The PDK used here is IHP SG13G2 with a modified .lib file: the timing, capacitance and power values were changed, while the .lef, .gds and wire RC files are unchanged. All results below are for the modified .lib, and differ from what the original PDK gives.

**config.mk**
```make
export PLATFORM = ihp-sg13g2
export DESIGN_NAME = multicore_run_sequencer
export DESIGN_NICKNAME = d
export VERILOG_FILES = /design/src/rtl/multicore_run_sequencer.sv
export SDC_FILE = /design/constraint.sdc
export NUM_CORES = 1
export LEC_CHECK = 0
export BUFFER_PORTS_ARGS = -buffer_cell sg13g2_buf_2
export CAP_MARGIN = 20
export CORE_MARGIN = 30
export CORE_UTILIZATION = 25
export CTS_CLUSTER_DIAMETER = 50
export DETAILED_ROUTE_END_ITERATION = 8
export LIB_FILES = /design/modified/sg13g2_stdcell_typ_1p20V_25C.lib
export RECOVER_POWER = 100
export SLEW_MARGIN = 10
export SYNTH_ARGS = -nofsm -noshare
export SYNTH_HDL_FRONTEND = slang
export SYNTH_SLANG_ARGS = --single-unit
```
**constraint.sdc**
```tcl
create_clock -name clk -period 1.95 [get_ports clk]
set_clock_uncertainty 0.1 [all_clocks]
set_input_delay 0.195 -clock clk [delete_from_list [all_inputs] [get_ports clk]]
set_output_delay 0.195 -clock clk [all_outputs]
set_load 0.01 [all_outputs]
```
**src/rtl/multicore_run_sequencer.sv**
```systemverilog
// rtl/multicore_run_sequencer.sv - job sequencer: UART load IMEM/DMEM, multicore execute, DMEM dump.
// Optional watchdog on EXECUTE enabled by defining WATCHDOG_EN.
module multicore_run_sequencer #(
  parameter int CORE_COUNT     = 4,
  parameter int TIME_WIDTH     = 26,
  parameter int TIMEOUT_CYCLES = 2**24
) (
  input  logic                  clk,
  input  logic                  rstN,
  input  logic                  startN,
  input  logic                  reload_imem,
  input  logic [CORE_COUNT-1:0] core_mask,
  input  logic                  imem_rx_done,
  input  logic                  dmem_rx_done,
  input  logic                  dmem_tx_done,
  input  logic [CORE_COUNT-1:0] core_done,
  output logic [2:0]            state,
  output logic                  imem_uart_sel,
  output logic                  dmem_uart_sel,
  output logic                  dmem_proc_sel,
  output logic                  proc_start,
  output logic                  dmem_tx_startN,
  output logic [TIME_WIDTH-1:0] exec_cycles,
  output logic                  busy,
  output logic                  error
);

  typedef enum logic [2:0] {
    S_IDLE      = 3'd0,
    S_LOAD_IMEM = 3'd1,
    S_LOAD_DMEM = 3'd2,
    S_EXECUTE   = 3'd3,
    S_TRANSMIT  = 3'd4,
    S_DONE      = 3'd5,
    S_ERROR     = 3'd6
  } state_t;

  state_t                state_q, state_d;
  logic                  sync1_q, sync2_q, sync3_q;
  logic [CORE_COUNT-1:0] mask_q, mask_d;
  logic [TIME_WIDTH-1:0] exec_q, exec_d;
  logic                  proc_start_q, proc_start_d;
  logic                  tx_startn_q, tx_startn_d;
  logic                  start_evt;
  logic                  all_done;
  logic                  exec_done;

  // Button synchroniser resets to the released level so reset never fakes a press.
  always_ff @(posedge clk or negedge rstN) begin
    if (!rstN) begin
      sync1_q <= 1'b1;
      sync2_q <= 1'b1;
      sync3_q <= 1'b1;
    end else begin
      sync1_q <= startN;
      sync2_q <= sync1_q;
      sync3_q <= sync2_q;
    end
  end

  assign start_evt = sync3_q & ~sync2_q;
  assign all_done  = &(core_done | ~mask_q);
  // First EXECUTE cycle may still see done levels left over from the previous run.
  assign exec_done = proc_start_q ? ~|mask_q : all_done;

`ifdef WATCHDOG_EN
  localparam logic [TIME_WIDTH-1:0] TIMEOUT_LAST = TIME_WIDTH'(TIMEOUT_CYCLES - 1);
`endif

  always_comb begin
    state_d = state_q;
    mask_d  = mask_q;
    exec_d  = exec_q;
    case (state_q)
      S_IDLE:      if (start_evt)    state_d = S_LOAD_IMEM;
      S_LOAD_IMEM: if (imem_rx_done) state_d = S_LOAD_DMEM;
      S_LOAD_DMEM: begin
        if (dmem_rx_done) begin
          state_d = S_EXECUTE;
          mask_d  = core_mask;
          exec_d  = '0;
        end
      end
      S_EXECUTE: begin
        exec_d = (exec_q == {TIME_WIDTH{1'b1}}) ? exec_q : exec_q + 1'b1;
        if (exec_done) state_d = S_TRANSMIT;
`ifdef WATCHDOG_EN
        else if (exec_q == TIMEOUT_LAST) state_d = S_ERROR;
`endif
      end
      S_TRANSMIT:  if (dmem_tx_done) state_d = S_DONE;
      S_DONE:      if (start_evt)    state_d = reload_imem ? S_LOAD_IMEM : S_LOAD_DMEM;
      S_ERROR:     if (start_evt)    state_d = S_LOAD_IMEM;
      default:                       state_d = S_IDLE;
    endcase
    proc_start_d = (state_d == S_EXECUTE)  && (state_q != S_EXECUTE);
    tx_startn_d  = !((state_d == S_TRANSMIT) && (state_q != S_TRANSMIT));
  end

  always_ff @(posedge clk or negedge rstN) begin
    if (!rstN) begin
      state_q      <= S_IDLE;
      mask_q       <= '0;
      exec_q       <= '0;
      proc_start_q <= 1'b0;
      tx_startn_q  <= 1'b1;
    end else begin
      state_q      <= state_d;
      mask_q       <= mask_d;
      exec_q       <= exec_d;
      proc_start_q <= proc_start_d;
      tx_startn_q  <= tx_startn_d;
    end
  end

  assign state          = state_q;
  assign imem_uart_sel  = (state_q == S_LOAD_IMEM);
  assign dmem_uart_sel  = (state_q == S_LOAD_DMEM) || (state_q == S_TRANSMIT);
  assign dmem_proc_sel  = (state_q == S_EXECUTE);
  assign proc_start     = proc_start_q;
  assign dmem_tx_startN = tx_startn_q;
  assign exec_cycles    = exec_q;
  assign busy           = !((state_q == S_IDLE) || (state_q == S_DONE) || (state_q == S_ERROR));

`ifdef WATCHDOG_EN
  assign error = (state_q == S_ERROR);
`else
  assign error = 1'b0;
`endif

endmodule

```
**ihp-sg13g2_excerpts/config.mk**
```make
# Some lines of ihp-sg13g2/config.mk
# The design's config.mk overrides what is set with ?=.
export DONT_USE_CELLS += \
sg13g2_lgcp_1 \
sg13g2_sighold \
sg13g2_slgcp_1 \
sg13g2_dfrbp_2
export IO_PLACER_V ?= Metal2
export IO_PLACER_H ?= Metal3
export CORE_MARGIN ?= 17.5
export PLACE_DENSITY ?= 0.65
export MIN_ROUTING_LAYER    ?= Metal2
export MAX_ROUTING_LAYER    ?= Metal5
```
**ihp-sg13g2_excerpts/tech.lef**
```lef
# Some lines of ihp-sg13g2/lef/sg13g2_tech.lef
LAYER Metal1
  TYPE ROUTING ;
  DIRECTION HORIZONTAL ;
  PITCH 0.42 ;
  WIDTH 0.16 ;
END Metal1
LAYER Metal2
  TYPE ROUTING ;
  DIRECTION VERTICAL ;
  PITCH 0.48 ;
  WIDTH 0.20 ;
END Metal2
LAYER Metal3
  TYPE ROUTING ;
  DIRECTION HORIZONTAL ;
  PITCH 0.42 ;
  WIDTH 0.20 ;
END Metal3
LAYER Metal4
  TYPE ROUTING ;
  DIRECTION VERTICAL ;
  PITCH 0.48 ;
  WIDTH 0.20 ;
END Metal4
LAYER Metal5
  TYPE ROUTING ;
  DIRECTION HORIZONTAL ;
  PITCH 0.42 ;
  WIDTH 0.20 ;
END Metal5
# Some lines of ihp-sg13g2/lef/sg13g2_stdcell.lef
SITE CoreSite
  CLASS CORE ;
  SIZE 0.48 BY 3.78 ;
END CoreSite
```
**ihp-sg13g2_excerpts/setRC.tcl**
```tcl
# Some lines of ihp-sg13g2/setRC.tcl
# kohm/um and pF/um, for estimates until the routed wires are extracted.
set_layer_rc -layer Metal2 -resistance 2.53519E-03 -capacitance 1.69121E-04
set_layer_rc -layer Metal3 -resistance 1.54329E-03 -capacitance 1.82832E-04
set_layer_rc -layer Metal4 -resistance 6.31424E-04 -capacitance 1.66454E-04
set_layer_rc -layer Metal5 -resistance 6.84051E-04 -capacitance 8.57431E-05
set_wire_rc -signal -resistance 2.07259E-03 -capacitance 1.73072E-04
set_wire_rc -clock -resistance 2.48603E-03 -capacitance 1.44812E-04
```
**ihp-sg13g2_excerpts/modified/cells.lib**
```liberty
/* modified .lib: these are not the original PDK's values */
/* Excerpt of the modified library that the flow read. It holds, for a selection of cell families,
   the type with the most instances after synthesis of run 1. Some cells of the worst setup path
   after layout of run 1 are included. Delay tables are given for some arcs of that path, cut to the
   rows and columns near its slews and loads. Where several tables fit an arc's edges, the slowest
   sets its delay; tables that set no delay on this path are left out. Further tables are examples,
   with their first few index points only. Everything else is left out. */
/* /design/modified/sg13g2_stdcell_typ_1p20V_25C.lib (modified) */
library (sg13g2_stdcell_typ_1p20V_25C) {
  delay_model : table_lookup;
  capacitive_load_unit (1,pf);
  leakage_power_unit : "1pW";
  time_unit : "1ns";
  voltage_unit : "1V";
  input_threshold_pct_fall : 50;
  input_threshold_pct_rise : 50;
  nom_voltage : 1.2;
  output_threshold_pct_fall : 50;
  output_threshold_pct_rise : 50;
  slew_lower_threshold_pct_fall : 20;
  slew_lower_threshold_pct_rise : 20;
  slew_upper_threshold_pct_fall : 80;
  slew_upper_threshold_pct_rise : 80;
  power_lut_template (POWER_7x7ds1) {
    variable_1 : input_transition_time;
    variable_2 : total_output_net_capacitance;
  }
  lu_table_template (TIMING_DELAY_7x7ds1) {
    variable_1 : input_net_transition;
    variable_2 : total_output_net_capacitance;
  }
  power_lut_template (passive_POWER_7x1ds1) {
    variable_1 : input_transition_time;
  }
  cell (sg13g2_a21o_1) {
    area : 12.7008;
    pin (X) {
      direction : "output";
      function : "((A1*A2)+B1)";
      timing () {
        related_pin : "B1";
        timing_sense : positive_unate;
        timing_type : combinational;
        when : "(A1 * !A2)";
        cell_fall (TIMING_DELAY_7x7ds1) {
          index_1 ("0.0186, 0.0966");
          index_2 ("0.001, 0.0234");
          values ( \
            "0.118985, 0.204274", \
            "0.161766, 0.247546" \
          );
        }
      }
    }
    pin (A1) {
      direction : "input";
      capacitance : 0.00217406;
    }
    pin (A2) {
      direction : "input";
      capacitance : 0.00224587;
    }
    pin (B1) {
      direction : "input";
      capacitance : 0.0021053;
    }
  }
  cell (sg13g2_a21oi_1) {
    area : 9.072;
    cell_leakage_power : 64.1071;
    pin (Y) {
      direction : "output";
      function : "!((A1*A2)+B1)";
    }
    pin (A1) {
      direction : "input";
      capacitance : 0.00241114;
    }
    pin (A2) {
      direction : "input";
      capacitance : 0.00243959;
    }
    pin (B1) {
      direction : "input";
      capacitance : 0.00230263;
    }
  }
  cell (sg13g2_a22oi_1) {
    area : 10.8486;
    pin (Y) {
      direction : "output";
      function : "!((A1*A2)+(B1*B2))";
      timing () {
        related_pin : "B2";
        timing_sense : negative_unate;
        timing_type : combinational;
        when : "(A1 * !A2)";
        cell_fall (TIMING_DELAY_7x7ds1) {
          index_1 ("0.0966, 0.174, 0.3294");
          index_2 ("0.001, 0.0234, 0.039");
          values ( \
            "0.0790024, 0.224953, 0.310385", \
            "0.097916, 0.272616, 0.363458", \
            "0.123528, 0.34723, 0.453404" \
          );
        }
      }
    }
    pin (A1) {
      direction : "input";
      capacitance : 0.00248289;
    }
    pin (A2) {
      direction : "input";
      capacitance : 0.00247655;
    }
    pin (B1) {
      direction : "input";
      capacitance : 0.0024303;
    }
    pin (B2) {
      direction : "input";
      capacitance : 0.00241231;
    }
  }
  cell (sg13g2_and2_1) {
    area : 9.072;
    cell_leakage_power : 93.5748;
    pin (X) {
      direction : "output";
      function : "(A*B)";
      timing () {
        related_pin : "A";
        timing_sense : positive_unate;
        timing_type : combinational;
        cell_rise (TIMING_DELAY_7x7ds1) {
          index_1 ("0.0186, 0.0966, 0.174");
          index_2 ("0.001, 0.0234");
          values ( \
            "0.101435, 0.206675", \
            "0.150685, 0.257415", \
            "0.183005, 0.290998" \
          );
        }
      }
    }
    pin (A) {
      direction : "input";
      capacitance : 0.00249171;
    }
    pin (B) {
      direction : "input";
      capacitance : 0.0024854;
    }
  }
  cell (sg13g2_buf_1) {
    area : 7.2576;
    cell_leakage_power : 46.3331;
    pin (X) {
      direction : "output";
      function : "A";
      timing () {
        related_pin : "A";
        timing_sense : positive_unate;
        timing_type : combinational;
        cell_fall (TIMING_DELAY_7x7ds1) {
          index_1 ("0.0186, 0.0966, 0.174, 0.3294");
          index_2 ("0.001, 0.0234, 0.039");
          values ( \
            "0.0964379, 0.197441, 0.261276", \
            "0.156431, 0.260109, 0.324066", \
            "0.19292, 0.299139, 0.363295", \
            "0.242887, 0.356098, 0.42008" \
          );
        }
      }
    }
    pin (A) {
      direction : "input";
      capacitance : 0.00230866;
    }
  }
  cell (sg13g2_dfrbpq_1) {
    area : 48.9888;
    cell_leakage_power : 433.939;
    pin (Q) {
      direction : "output";
      function : "IQ";
      timing () {
        related_pin : "CLK";
        timing_sense : non_unate;
        timing_type : rising_edge;
        cell_rise (TIMING_DELAY_7x7ds1) {
          index_1 ("0.0186, 0.0966, 0.174");
          index_2 ("0.0234, 0.039");
          values ( \
            "0.228203, 0.272818", \
            "0.267493, 0.312228", \
            "0.293807, 0.338531" \
          );
        }
      }
    }
    pin (CLK) {
      direction : "input";
      capacitance : 0.00276968;
      internal_power () {
        rise_power (passive_POWER_7x1ds1) {
          index_1 ("0.0186, 0.0966");
          values ( \
            "0.0134771, 0.0130058" \
          );
        }
      }
    }
    pin (D) {
      direction : "input";
      capacitance : 0.00141962;
    }
    pin (RESET_B) {
      direction : "input";
      capacitance : 0.00508666;
    }
    ff (IQ,IQN) {
      clear : "RESET_B'";
      clocked_on : "CLK";
      next_state : "D";
    }
  }
  cell (sg13g2_inv_1) {
    area : 5.4432;
    cell_leakage_power : 34.6518;
    pin (Y) {
      direction : "output";
      function : "!(A)";
      timing () {
        related_pin : "A";
        timing_sense : negative_unate;
        timing_type : combinational;
        cell_rise (TIMING_DELAY_7x7ds1) {
          index_1 ("0.0186, 0.0966, 0.174");
          index_2 ("0.001, 0.0234");
          values ( \
            "0.0263228, 0.108668", \
            "0.0509868, 0.163045", \
            "0.0633079, 0.206118" \
          );
        }
      }
    }
    pin (A) {
      direction : "input";
      capacitance : 0.00212191;
    }
  }
  cell (sg13g2_mux2_1) {
    area : 18.144;
    cell_leakage_power : 189.681;
    pin (X) {
      direction : "output";
      function : "(!S*A0)+(S*A1)";
      timing () {
        related_pin : "A0";
        timing_sense : positive_unate;
        timing_type : combinational;
        cell_rise (TIMING_DELAY_7x7ds1) {
          index_1 ("0.0186, 0.0966");
          index_2 ("0.001, 0.0234, 0.039");
          values ( \
            "0.115866, 0.219437, 0.284538", \
            "0.16795, 0.272008, 0.337251" \
          );
        }
      }
      internal_power () {
        related_pin : "S";
        rise_power (POWER_7x7ds1) {
          index_1 ("0.0186, 0.0966, 0.174");
          index_2 ("0.001, 0.0234");
          values ( \
            "0.0106198, 0.0110651", \
            "0.010513, 0.0109357", \
            "0.0104764, 0.0108163" \
          );
        }
      }
    }
    pin (A0) {
      direction : "input";
      capacitance : 0.00205761;
    }
    pin (A1) {
      direction : "input";
      capacitance : 0.00213461;
    }
    pin (S) {
      direction : "input";
      capacitance : 0.00373723;
    }
  }
  cell (sg13g2_nand3_1) {
    area : 9.072;
    cell_leakage_power : 38.3613;
    pin (Y) {
      direction : "output";
      function : "!(A*B*C)";
      internal_power () {
        related_pin : "C";
        rise_power (POWER_7x7ds1) {
          index_1 ("0.0186, 0.0966");
          index_2 ("0.001, 0.0234");
          values ( \
            "0.00188598, 0.00189554", \
            "0.00171573, 0.00180998" \
          );
        }
      }
    }
    pin (A) {
      direction : "input";
      capacitance : 0.00227502;
    }
    pin (B) {
      direction : "input";
      capacitance : 0.0023775;
    }
    pin (C) {
      direction : "input";
      capacitance : 0.00235354;
    }
  }
  cell (sg13g2_nand3b_1) {
    area : 12.7008;
    pin (Y) {
      direction : "output";
      function : "!(!A_N*B*C)";
      timing () {
        related_pin : "B";
        timing_sense : negative_unate;
        timing_type : combinational;
        cell_fall (TIMING_DELAY_7x7ds1) {
          index_1 ("0.0186, 0.0966, 0.174");
          index_2 ("0.001, 0.0234, 0.039");
          values ( \
            "0.062417, 0.213586, 0.317177", \
            "0.089941, 0.250792, 0.354897", \
            "0.108798, 0.285314, 0.391338" \
          );
        }
      }
    }
    pin (A_N) {
      direction : "input";
      capacitance : 0.00175582;
    }
    pin (B) {
      direction : "input";
      capacitance : 0.00234874;
    }
    pin (C) {
      direction : "input";
      capacitance : 0.00236197;
    }
  }
  cell (sg13g2_nor2_1) {
    area : 7.2576;
    cell_leakage_power : 58.8757;
    pin (Y) {
      direction : "output";
      function : "!(A+B)";
      timing () {
        related_pin : "A";
        timing_sense : negative_unate;
        timing_type : combinational;
        cell_rise (TIMING_DELAY_7x7ds1) {
          index_1 ("0.0186, 0.0966");
          index_2 ("0.001, 0.0234, 0.039");
          values ( \
            "0.0440453, 0.181563, 0.275831", \
            "0.0688911, 0.214242, 0.308827" \
          );
        }
      }
    }
    pin (A) {
      direction : "input";
      capacitance : 0.0022501;
    }
    pin (B) {
      direction : "input";
      capacitance : 0.0021601;
    }
  }
  cell (sg13g2_o21ai_1) {
    area : 9.072;
    cell_leakage_power : 58.2544;
    pin (Y) {
      direction : "output";
      function : "!((A1+A2)*B1)";
      timing () {
        related_pin : "A1";
        timing_sense : negative_unate;
        timing_type : combinational;
        cell_rise (TIMING_DELAY_7x7ds1) {
          index_1 ("0.0186, 0.0966");
          index_2 ("0.001, 0.0234");
          values ( \
            "0.0735256, 0.24599", \
            "0.104883, 0.281635" \
          );
        }
      }
    }
    pin (A1) {
      direction : "input";
      capacitance : 0.00340527;
    }
    pin (A2) {
      direction : "input";
      capacitance : 0.00337401;
    }
    pin (B1) {
      direction : "input";
      capacitance : 0.00324173;
    }
  }
  cell (sg13g2_or2_2) {
    area : 10.8864;
    cell_leakage_power : 68.9288;
    pin (X) {
      direction : "output";
      function : "(A+B)";
      timing () {
        related_pin : "A";
        timing_sense : positive_unate;
        timing_type : combinational;
        cell_rise (TIMING_DELAY_7x7ds1) {
          index_1 ("0.0186, 0.0966");
          index_2 ("0.001, 0.0468, 0.078");
          values ( \
            "0.115179, 0.239064, 0.314585", \
            "0.187051, 0.312265, 0.387757" \
          );
        }
      }
    }
    pin (A) {
      direction : "input";
      capacitance : 0.00248065;
    }
    pin (B) {
      direction : "input";
      capacitance : 0.00230647;
    }
  }
  cell (sg13g2_tielo) {
    area : 7.2576;
    cell_leakage_power : 38.7582;
    pin (L_LO) {
      direction : "output";
      function : "0";
    }
  }
  cell (sg13g2_xor2_1) {
    area : 14.5152;
    cell_leakage_power : 114.587;
    pin (X) {
      direction : "output";
      function : "(A^B)";
      timing () {
        related_pin : "A";
        timing_sense : non_unate;
        timing_type : combinational;
        cell_rise (TIMING_DELAY_7x7ds1) {
          index_1 ("0.0186, 0.0966");
          index_2 ("0.001, 0.0234, 0.039");
          values ( \
            "0.0587262, 0.190667, 0.281033", \
            "0.0873396, 0.223767, 0.314427" \
          );
        }
      }
    }
    pin (A) {
      direction : "input";
      capacitance : 0.00626234;
    }
    pin (B) {
      direction : "input";
      capacitance : 0.00559781;
    }
  }
}
```
# results with the modified .lib
* Use of the excerpt's cells after synthesis of run 1 *
instances and area
  cell type                      number  total area (um^2)
  dfrbpq_1                       38      1861.6
  nand3_1                        21      190.5
  inv_1                          18      98.0
  a21oi_1                        17      154.2
  o21ai_1                        17      154.2
  nor2_1                         16      116.1
  mux2_1                         12      217.7
  and2_1                         9       81.6
  a21o_1                         8       101.6
  a22oi_1                        5       54.2
  buf_1                          5       36.3
  xor2_1                         3       43.5
  nand3b_1                       2       25.4
  or2_2                          2       21.8
  tielo                          1       7.3
  types not in the excerpt (16)  67      694.9
  all cells                      241     3859.0

* Slew, load and delay along the final worst setup path of run 1 *
Loads are pin plus wire capacitance. Wire resistance can move a delay away from a plain table lookup.

launch
  path kind = reg2reg
  clock arrival at the launching flip-flop = 0.4619 ns

arcs
  cell type  pins    edge in and out  wire delay to the input (ns)  input slew (ns)  fanout  output load (pF)  cell delay (ns)
  dfrbpq_1   CLK->Q  rise->rise       0.0000                        0.0769           7       0.0309            0.2788
  nand3b_1   B->Y    rise->fall       0.0002                        0.1348           2       0.0168            0.2181
  buf_1      A->X    fall->fall       0.0003                        0.1868           2       0.0096            0.2379
  buf_1      A->X    fall->fall       0.0001                        0.0785           3       0.0099            0.1833
  a21o_1     B1->X   fall->fall       0.0001                        0.0742           4       0.0162            0.2075
  nand2_1    B->Y    fall->rise       0.0001                        0.0873           3       0.0166            0.1158
  buf_2      A->X    rise->rise       0.0001                        0.1305           5       0.0236            0.2553
  a22oi_1    B2->Y   rise->fall       0.0004                        0.1108           1       0.0050            0.1095

end of the path
  arrival = 2.0694 ns
  data required time = 2.1830 ns
  setup slack = 0.1135 ns

# results with the modified .lib
==> out/qor.yml, run 1 <==
grt:
  grt_pass1_wl_mm: 13.2
  first_global_vias: 2000
  grt_max_degree: 9
  grt.overflow.total: 0
  track_usage: 0.0351
  antenna_found_initial: 0
cts:
  cts.sink_count: 38
  cts_tree: "built"
  cts-root-buf: "buf_4"
  cts_max_level: 3
  clk_latency_ps: 470
  numCtsBuffers: 9
  clockBufferDepth: 2
  clk_pin_slew_ps: 80
floorplan:
  rows: 32
  dieArea_um2: 33900
  pin_count: 51
  die_w_um: 184
  initial_core_util: 0.258
  coreArea_um2: 15000
  taps: 0
  die-height_um: 184
synthesis:
  syn_nets: 256
  syn_area_um2: 3860
  yosysWarnings: 1
  avgSynthCellArea_um2: 16.0
  ys_ff_latch: 38
  syn_inst: 241
  yosys-top-cells-area: "dfrbpq_1, mux2_1, nand3_1, a21oi_1, o21ai_1"
  synth_cell_types: 31
  yosysSeqAreaShare: 0.482
  yosysMostFrequentCell: "dfrbpq_1"
  synth_top_cell_area_share: 0.482
  ys.flop_type: "dfrbpq_1"
  synth_commonest_cells: "dfrbpq_1, nand3_1, nand2_1"
  yosysTopAreaCell: "dfrbpq_1"
routing:
  vias_per_cell: 6.01
  remaining_drc_errors: 0
  ant_nets: 0
  vias: 1966
  routed_wl_mm: 8.83
  drt_iter0_markers: 57
  wl_per_cell_um: 27.0
  dr.pass1.iters: 4
timing:
  setup_viol: 0
  rsz0062_at_grt: "true"
  worst_pin_slew_ps: 424
  relSlewSlack: 0.831
  maxSlewViolCount: 0
  drv_fanout: 0
  fmax_mhz: 545
  fin_crit_sh: 0.942
  period_needed_ps: 1840
  hold_viol: 0
worst_setup_path:
  end_kind: "register"
  critical_path_required_ps: 2180
  crit_fanout: 7
  arrival_ps: 2070
  startpoint_type: "register"
  crit_type: "reg2reg"
pwr:
  max-vdd-ir-drop_mv: 6.99
  powerDensity_nw_per_um2: 640
  power_leakage_uw: 0.440
place:
  io_buffers: 49
  place_inst: 305
  gp_congestion: 0.502
  dp_hpwl_mm: 7.02
layout:
  nets: 342
  syn_to_final_growth_pct: 20.8
  diodes: 0
  fin_util: 0.311
  layout-drive-gt1-share: 0.135
  stdcell_count: 327
job:
  cap_viol_max_count: 0
run_status:
  status: "finished clean"
hold_path:
  worstHoldPathType: "in2reg"
==> critical path: stages, from the launching register on <==
cell,delay [ps]
dfrbpq_1,280
nand3b_1,220
buf_1,240
buf_1,180
a21o_1,210
nand2_1,120
buf_2,260
a22oi_1,110
==> path summary, 6_finish.rpt <==
check / cells past startpoint / start / endpoint / slack, ps
max in group asynchronous: 4 / rstN / mask_q[3] / 150
worst max register to register: 7 / state[1] / exec_cycles[9] / 110
worst min-delay path: 4 / core_done[3] / dmem_tx_startN / 30
worst max-delay path: 7 / state[1] / exec_cycles[9] / 110
worst min register to register: 0 / sync2_q / sync3_q / 120
min in group asynchronous: 2 / rstN / exec_cycles[10] / 820
==> area by class of cell <==
cell class | count | area, um^2
Clock buffer | 11 | 149
Fill cell | 1021 | 10300
Inverter | 19 | 109
Multi-Input combinational cell | 172 | 1760
Sequential cell | 38 | 1860
Tie cell | 1 | 7.26
Timing Repair Buffer | 86 | 771
==> state kept, by name, summed over array words and instances (netlist names) <==
name	flops
sync1_q	1
state	3
mask_q	4
exec_cycles	26
dmem_tx_startN	1
sync3_q	1
proc_start	1
sync2_q	1
==> logic make-up after synthesis <==
group,synth area share
other,0.00188
AO/OA/AOI/OAI,0.120
multiplexers,0.0663
flip-flops,0.482
buffers and inverters,0.0588
XOR/XNOR,0.0150
AND/OR/NAND/NOR,0.255
==> layout by cell type (no fill, tap or decap) <==
| cell | count |
|---|---|
| a21o_1 | 8 |
| a21oi_1 | 17 |
| a22oi_1 | 5 |
| and2_1 | 9 |
| and3_1 | 2 |
| buf_1 | 49 |
| buf_2 | 29 |
| buf_4 | 9 |
| buf_8 | 1 |
| dfrbpq_1 | 38 |
| dlygate4sd3_1 | 9 |
| inv_1 | 18 |
| inv_4 | 1 |
| mux2_1 | 12 |
| mux4_1 | 1 |
| nand2_1 | 20 |
| nand2b_1 | 5 |
| nand3_1 | 21 |
| nand3b_1 | 2 |
| nand4_1 | 10 |
| nor2_1 | 16 |
| nor2b_1 | 8 |
| nor3_1 | 7 |
| nor4_1 | 2 |
| nor4_2 | 2 |
| o21ai_1 | 17 |
| or2_1 | 1 |
| or2_2 | 2 |
| or4_1 | 1 |
| tielo | 1 |
| xnor2_1 | 1 |
| xor2_1 | 3 |
==> power breakdown <==
group | internal (uW) | switching, uW
combinational | 385 | 423
clock | 199 | 182
sequential | 1650 | 142
total | 2230 | 747
==> metrics by stage <==
step                setup WS (ps)  total power (uW)  TNS [ps]  hold slack, ps  cell area, um^2
global placement              208              2620         0            90.3             4390
detailed placement            165              2640         0            95.9             4390
finish                        114              2980         0            32.3             4660
floorplan                     273              2260         0            89.2             3860
CTS                          58.1              3020         0            4.45             4690
global route                -8.82              3140     -12.7            11.7             4660
==> layer usage <==
layer   share of wire  routed length [um]  vias up  GRT usage
Metal4          0.017                 151        0          0
Metal5              0                   0        -          0
Metal3           0.49                4340       24     0.0621
Metal1              -                   -     1044          -
Metal2           0.49                4340      898     0.0799
==> repair_timing <==
action / CTS / global route
setup endpoints to repair: 1 / 8
hold buffers: 8 / 1
hold endpoints to repair: 8 / 1
setup buffers: 2 / 0
resized for setup: 1 / 7
pin swaps: 1 / 0
Power figures use the tool's default switching activity.
==> run 2: changes to the inputs <==
--- a/config.mk
+++ b/config.mk
@@ -8,5 +8,4 @@
 export BUFFER_PORTS_ARGS = -buffer_cell sg13g2_buf_2
 export CAP_MARGIN = 20
-export CORE_MARGIN = 30
 export CORE_UTILIZATION = 25
 export CTS_CLUSTER_DIAMETER = 50
==> constraint.sdc (replaced) <==
create_clock -name clk -period 1.95 [get_ports clk]
set_clock_uncertainty 0.1 [all_clocks]
set_input_delay 0.2925 -clock clk [delete_from_list [all_inputs] [get_ports clk]]
set_output_delay 0.2925 -clock clk [all_outputs]
set_load 0.01 [all_outputs]
# results with the modified .lib
==> run 2 against run 1 <==
  * Sequential cell count unchanged
  * Via count decreased by 2.5%
  * Routed wire length decreased by 6.8%
  * Count of clock-buffer cells in the layout unchanged
  * Die area decreased by 25%
  * Non-clock buffer count decreased by 2
  * Core utilization decreased by 0.41 points
  * Critical path depth decreased by 3
  * Largest cell class unchanged
  * Largest power group unchanged
==> out/qor.yml, run 2 (same netlist as run 1, synthesis figures left out) <==
worst_setup_path:
  crit_buf_inv: 3
  crit_fanout: 8
  cp_slowest_cell: "nand3b_1"
  r2r_slack_ps: 170
  arrival_ps: 1430
  rr_worst_depth: 6
  end_kind: "primary output"
  crit_type: "reg2out"
  crit_family: "buffers and inverters"
  rr_startpoint: "state[0]"
  crit_chain: "nand3b_1 -> inv_4 -> buf_8 -> buf_2"
  critical_path_required_ps: 1560
  r2r_end: "exec_cycles[24]"
  startpoint_type: "register"
  cpPeakStageDelay_ps: 270
cts:
  clk_pin_slew_ps: 80
  cts.sink_count: 38
  cts_max_level: 3
  clockBufferDepth: 2
  numCtsBuffers: 9
  cts-root-buf: "buf_4"
  clk_latency_ps: 460
  cts_tree: "built"
layout:
  diodes: 0
  nFillCells: 1027
  syn_to_final_growth_pct: 19.2
  layout_common_cells: "buf_1, dfrbpq_1, buf_2"
  stdcell_count: 325
  nets: 340
  largest_reg_flops: 26
  fin_util: 0.307
  final_common_cell: "buf_1"
  layout-drive-gt1-share: 0.123
hold_path:
  whs_endpoint: "mask_q[2]"
  holdCritStartpoint: "core_mask[2]"
  worstHoldPathCells: 2
  worstHoldPathType: "in2reg"
routing:
  vias: 1917
  routed_wl_mm: 8.23
  drt_iter0_markers: 109
  remaining_drc_errors: 0
  vias_per_cell: 5.90
  ant_nets: 0
  dr.pass1.iters: 4
  wl_metal3_mm: 3.83
  route.metal4.wl_um: 152
  wl_per_cell_um: 25.3
  wl_metal2_mm: 4.25
floorplan:
  rows: 32
  die-height_um: 159
  coreArea_um2: 15000
  dieArea_um2: 25400
  taps: 0
  die_w_um: 159
  initial_core_util: 0.258
  pin_count: 51
grt:
  grt_max_degree: 9
  grt_pass1_wl_mm: 12.8
  track_usage: 0.0448
  antenna_found_initial: 0
  first_global_vias: 1923
  grt.overflow.total: 0
pwr:
  max-vdd-ir-drop_mv: 10.5
  power_leakage_uw: 0.441
  powerDensity_nw_per_um2: 645
timing:
  period_needed_ps: 1820
  maxSlewViolCount: 0
  relSlewSlack: 0.831
  hold_viol: 0
  fin_crit_sh: 0.935
  worst_pin_slew_ps: 424
  drv_fanout: 0
  setup_viol: 0
  fmax_mhz: 549
place:
  dp_hpwl_mm: 6.36
  gp_congestion: 0.509
  place_inst: 306
  io_buffers: 49
job:
  cap_viol_max_count: 0
run_status:
  status: "finished clean"
run 2: changes by cell type in the layout (fill, tap and decap cells not counted):
| cell | previous run | this run |
|---|---|---|
| buf_1 | 49 | 58 |
| buf_2 | 29 | 23 |
| dfrbpq_2 | 0 | 1 |
| buf_8 | 1 | 2 |
| dlygate4sd3_1 | 9 | 3 |
| dfrbpq_1 | 38 | 37 |
run 2: per-stage QoR:
stage	power [uW]	setup TNS, ps	cell area, um^2	hold WS [ps]	setup WS (ps)
4_1_cts	3020	0	4580	7.74	25.2
3_5_place_dp	2620	0	4390	99.0	127
2_1_floorplan	2260	0	3860	89.2	273
5_1_grt	3150	-21.6	4600	14.0	-10.3
6_report	2970	0	4600	29.7	127
3_3_place_gp	2610	0	4390	92.9	147
run 2: routing by layer:
metal,vias up,global-route usage,part of all wire
Metal1,1034,-,-
Metal5,-,0,0
Metal3,23,0.0729,0.47
Metal2,860,0.111,0.52
Metal4,0,0,0.018
run 2: timing repair:
item / 4_1_cts / 5_1_grt
endpoints found under the hold margin: 1 / 2
gates resized for setup: 5 / 7
endpoints found under the setup margin: 2 / 10
cloned: 0 / 0
pin swaps: 0 / 3
hold buffers: 1 / 2
setup buffers: 0 / 5
run 2: area by class of cell:
type / instances / area, um^2 / share of cell area
tie cells: 1 / 7.26 / 0.00158
repair buffers: 84 / 708 / 0.154
flip-flops and latches: 38 / 1860 / 0.405
multi-input cells: 172 / 1760 / 0.383
clock buffers: 11 / 149 / 0.0323
inverters: 19 / 109 / 0.0237
run 2: power breakdown:
| group | total [uW] | switching, uW | internal [uW] |
|---|---|---|---|
| sequential | 1790 | 136 | 1650 |
| combinational | 797 | 416 | 381 |
| clock | 385 | 186 | 199 |
| total | 2970 | 738 | 2230 |
run 2: worst max path at each step:
stage | from | endpoint | slack [ps] | cells past startpoint
6_report | state[0] | dmem_proc_sel | 130 | 4
5_1_grt | exec_cycles[2] | exec_cycles[11] | -10 | 6
4_1_cts | state[1] | dmem_proc_sel | 30 | 4
3_5_place_dp | exec_cycles[2] | exec_cycles[18] | 130 | 6
3_3_place_gp | exec_cycles[2] | exec_cycles[18] | 150 | 6
2_1_floorplan | exec_cycles[3] | exec_cycles[20] | 270 | 7
==> run 3: changes to the inputs <==
- SETUP_SLACK_MARGIN: unset -> 0.2
# results with the modified .lib
==> run 3 against run 2 <==
  * Highest routed layer unchanged
  * Critical path depth is 2 higher
  * Hold slack worse by 3.9 ps
  * Setup slack better by 83 ps
  * Combinational power increased by 19%
  * Core utilization up 1.9 points
  * Largest cell class unchanged
  * Critical endpoint is now exec_cycles[22]
  * Total power increased by 5.2%
  * Count of clock-buffer cells in the layout stayed put
  * Die area did not move
  * Via count grew 3.3%
  * Sequential share of layout area is 2.2 points lower
  * First-iteration DRC count rose by 13%
==> out/qor.yml, run 3 (same netlist as run 1, synthesis figures left out) <==
grt:
  first_global_vias: 1935
  track_usage: 0.0448
  grt.overflow.total: 0
  antenna_found_initial: 0
  grt_pass1_wl_mm: 12.8
  grt_max_degree: 9
cts:
  cts_tree: "built"
  numCtsBuffers: 9
  clk_latency_ps: 460
  cts_max_level: 3
  clk_pin_slew_ps: 80
  cts.sink_count: 38
  cts-root-buf: "buf_4"
  clockBufferDepth: 2
worst_setup_path:
  crit_type: "reg2reg"
  startpoint_type: "register"
  arrival_ps: 1990
  critical_path_required_ps: 2200
  end_kind: "register"
  crit_fanout: 7
floorplan:
  taps: 0
  rows: 32
  initial_core_util: 0.258
  dieArea_um2: 25400
  die_w_um: 159
  pin_count: 51
  die-height_um: 159
  coreArea_um2: 15000
timing:
  fin_crit_sh: 0.892
  setup_viol: 0
  fin_tns_setup_ps: 0
  whs_ps: 25.9
  worst_pin_slew_ps: 426
  rsz0062_at_grt: "true"
  relSlewSlack: 0.830
  maxSlewViolCount: 0
  hold_viol: 0
  drv_fanout: 0
  fmax_mhz: 575
  period_needed_ps: 1740
routing:
  ant_nets: 0
  remaining_drc_errors: 0
  vias_per_cell: 5.78
  vias: 1981
  dr.pass1.iters: 4
  drt_iter0_markers: 123
  routed_wl_mm: 8.42
  wl_per_cell_um: 24.5
layout:
  largest_reg_flops: 26
  final_common_cell: "buf_1"
  syn_to_final_growth_pct: 26.7
  layout-drive-gt1-share: 0.172
  layout_common_cells: "buf_1, dfrbpq_1, buf_2"
  nFillCells: 1010
  multi_input_area_um2: 1790
  nets: 358
  layout.area.seq_um2: 1870
  diodes: 0
pwr:
  pwr-share-comb: 0.304
  power_leakage_uw: 0.432
  powerDensity_nw_per_um2: 639
  max-vdd-ir-drop_mv: 7.37
  power.internal_uw: 2350
  p_sw_frac: 0.247
  pwr-share-seq: 0.573
  clockPowerShare: 0.123
  switching_power_uw: 771
hold_path:
  worstHoldPathType: "in2reg"
place:
  io_buffers: 49
  dp_hpwl_mm: 6.36
  gp_congestion: 0.509
run_status:
  status: "finished clean"
job:
  cap_viol_max_count: 0
## run 3: cell count changes in the layout (fill, tap and decap cells not counted), moves of 2 or more
| cell | before | now |
|---|---|---|
| buf_1 | 58 | 70 |
| buf_8 | 2 | 9 |
| dfrbpq_1 | 37 | 32 |
| dfrbpq_2 | 1 | 6 |
| a21oi_1 | 17 | 15 |
| a21oi_2 | 0 | 2 |
## run 3: metal layers
metal / track usage / wire length, um / vias to the layer above
Metal5: 0 / 0 / -
Metal4: 0 / 168 / 0
Metal3: 0.0729 / 3860 / 29
Metal1: - / - / 1071
Metal2: 0.111 / 4390 / 881
## run 3: through the flow
stage / setup slack, ps / util / instances / total power (uW) / cell area (um^2)
after floorplan: 273 / - / 241 / 2260 / 3860
after global placement: 147 / 0.293 / 306 / 2610 / 4390
after detailed placement: 127 / 0.293 / 306 / 2620 / 4390
after CTS: 166 / 0.312 / 323 / 3060 / 4670
after global routing: 66.6 / 0.326 / 343 / 3320 / 4890
final: 210 / 0.326 / 343 / 3120 / 4890
## run 3: what timing repair did
action	in CTS	in global routing
endpoints found under the setup margin	17	31
endpoints found under the hold margin	1	2
resized for setup	15	34
hold buffers	1	2
pin swaps	5	11
setup buffers	5	18
## run 3: area by class of cell
class,instances,share of cell area
sequential,38,0.383
multi-input combinational,172,0.367
timing repair buffer,102,0.195
clock buffer,11,0.0304
inverter,19,0.0234
tie,1,0.00148
## run 3: critical path: stages, from the launching register on
cell	delay (ps)
dfrbpq_1	230
nand4_1	210
nor4_2	290
buf_8	260
nand4_1	160
mux2_1	240
a21o_1	140
## run 3: path summary, 6_finish.rpt
path	startpoint	to	slack [ps]	depth (start not counted)
max in group asynchronous	rstN	exec_cycles[8]	650	3
max	exec_cycles[3]	exec_cycles[22]	210	6
min	core_mask[2]	mask_q[2]	30	2
min in group asynchronous	rstN	exec_cycles[21]	250	1
min reg2reg	sync1_q	sync2_q	120	0
max reg2reg	exec_cycles[3]	exec_cycles[22]	210	6
## run 3: power groups by stage
stage	Combinational, uW	Clock [uW]	Sequential [uW]
2_1_floorplan	428	0	1830
3_3_place_gp	793	0	1810
3_5_place_dp	800	0	1820
4_1_cts	859	402	1790
5_1_grt	1070	431	1820
6_report	951	385	1790
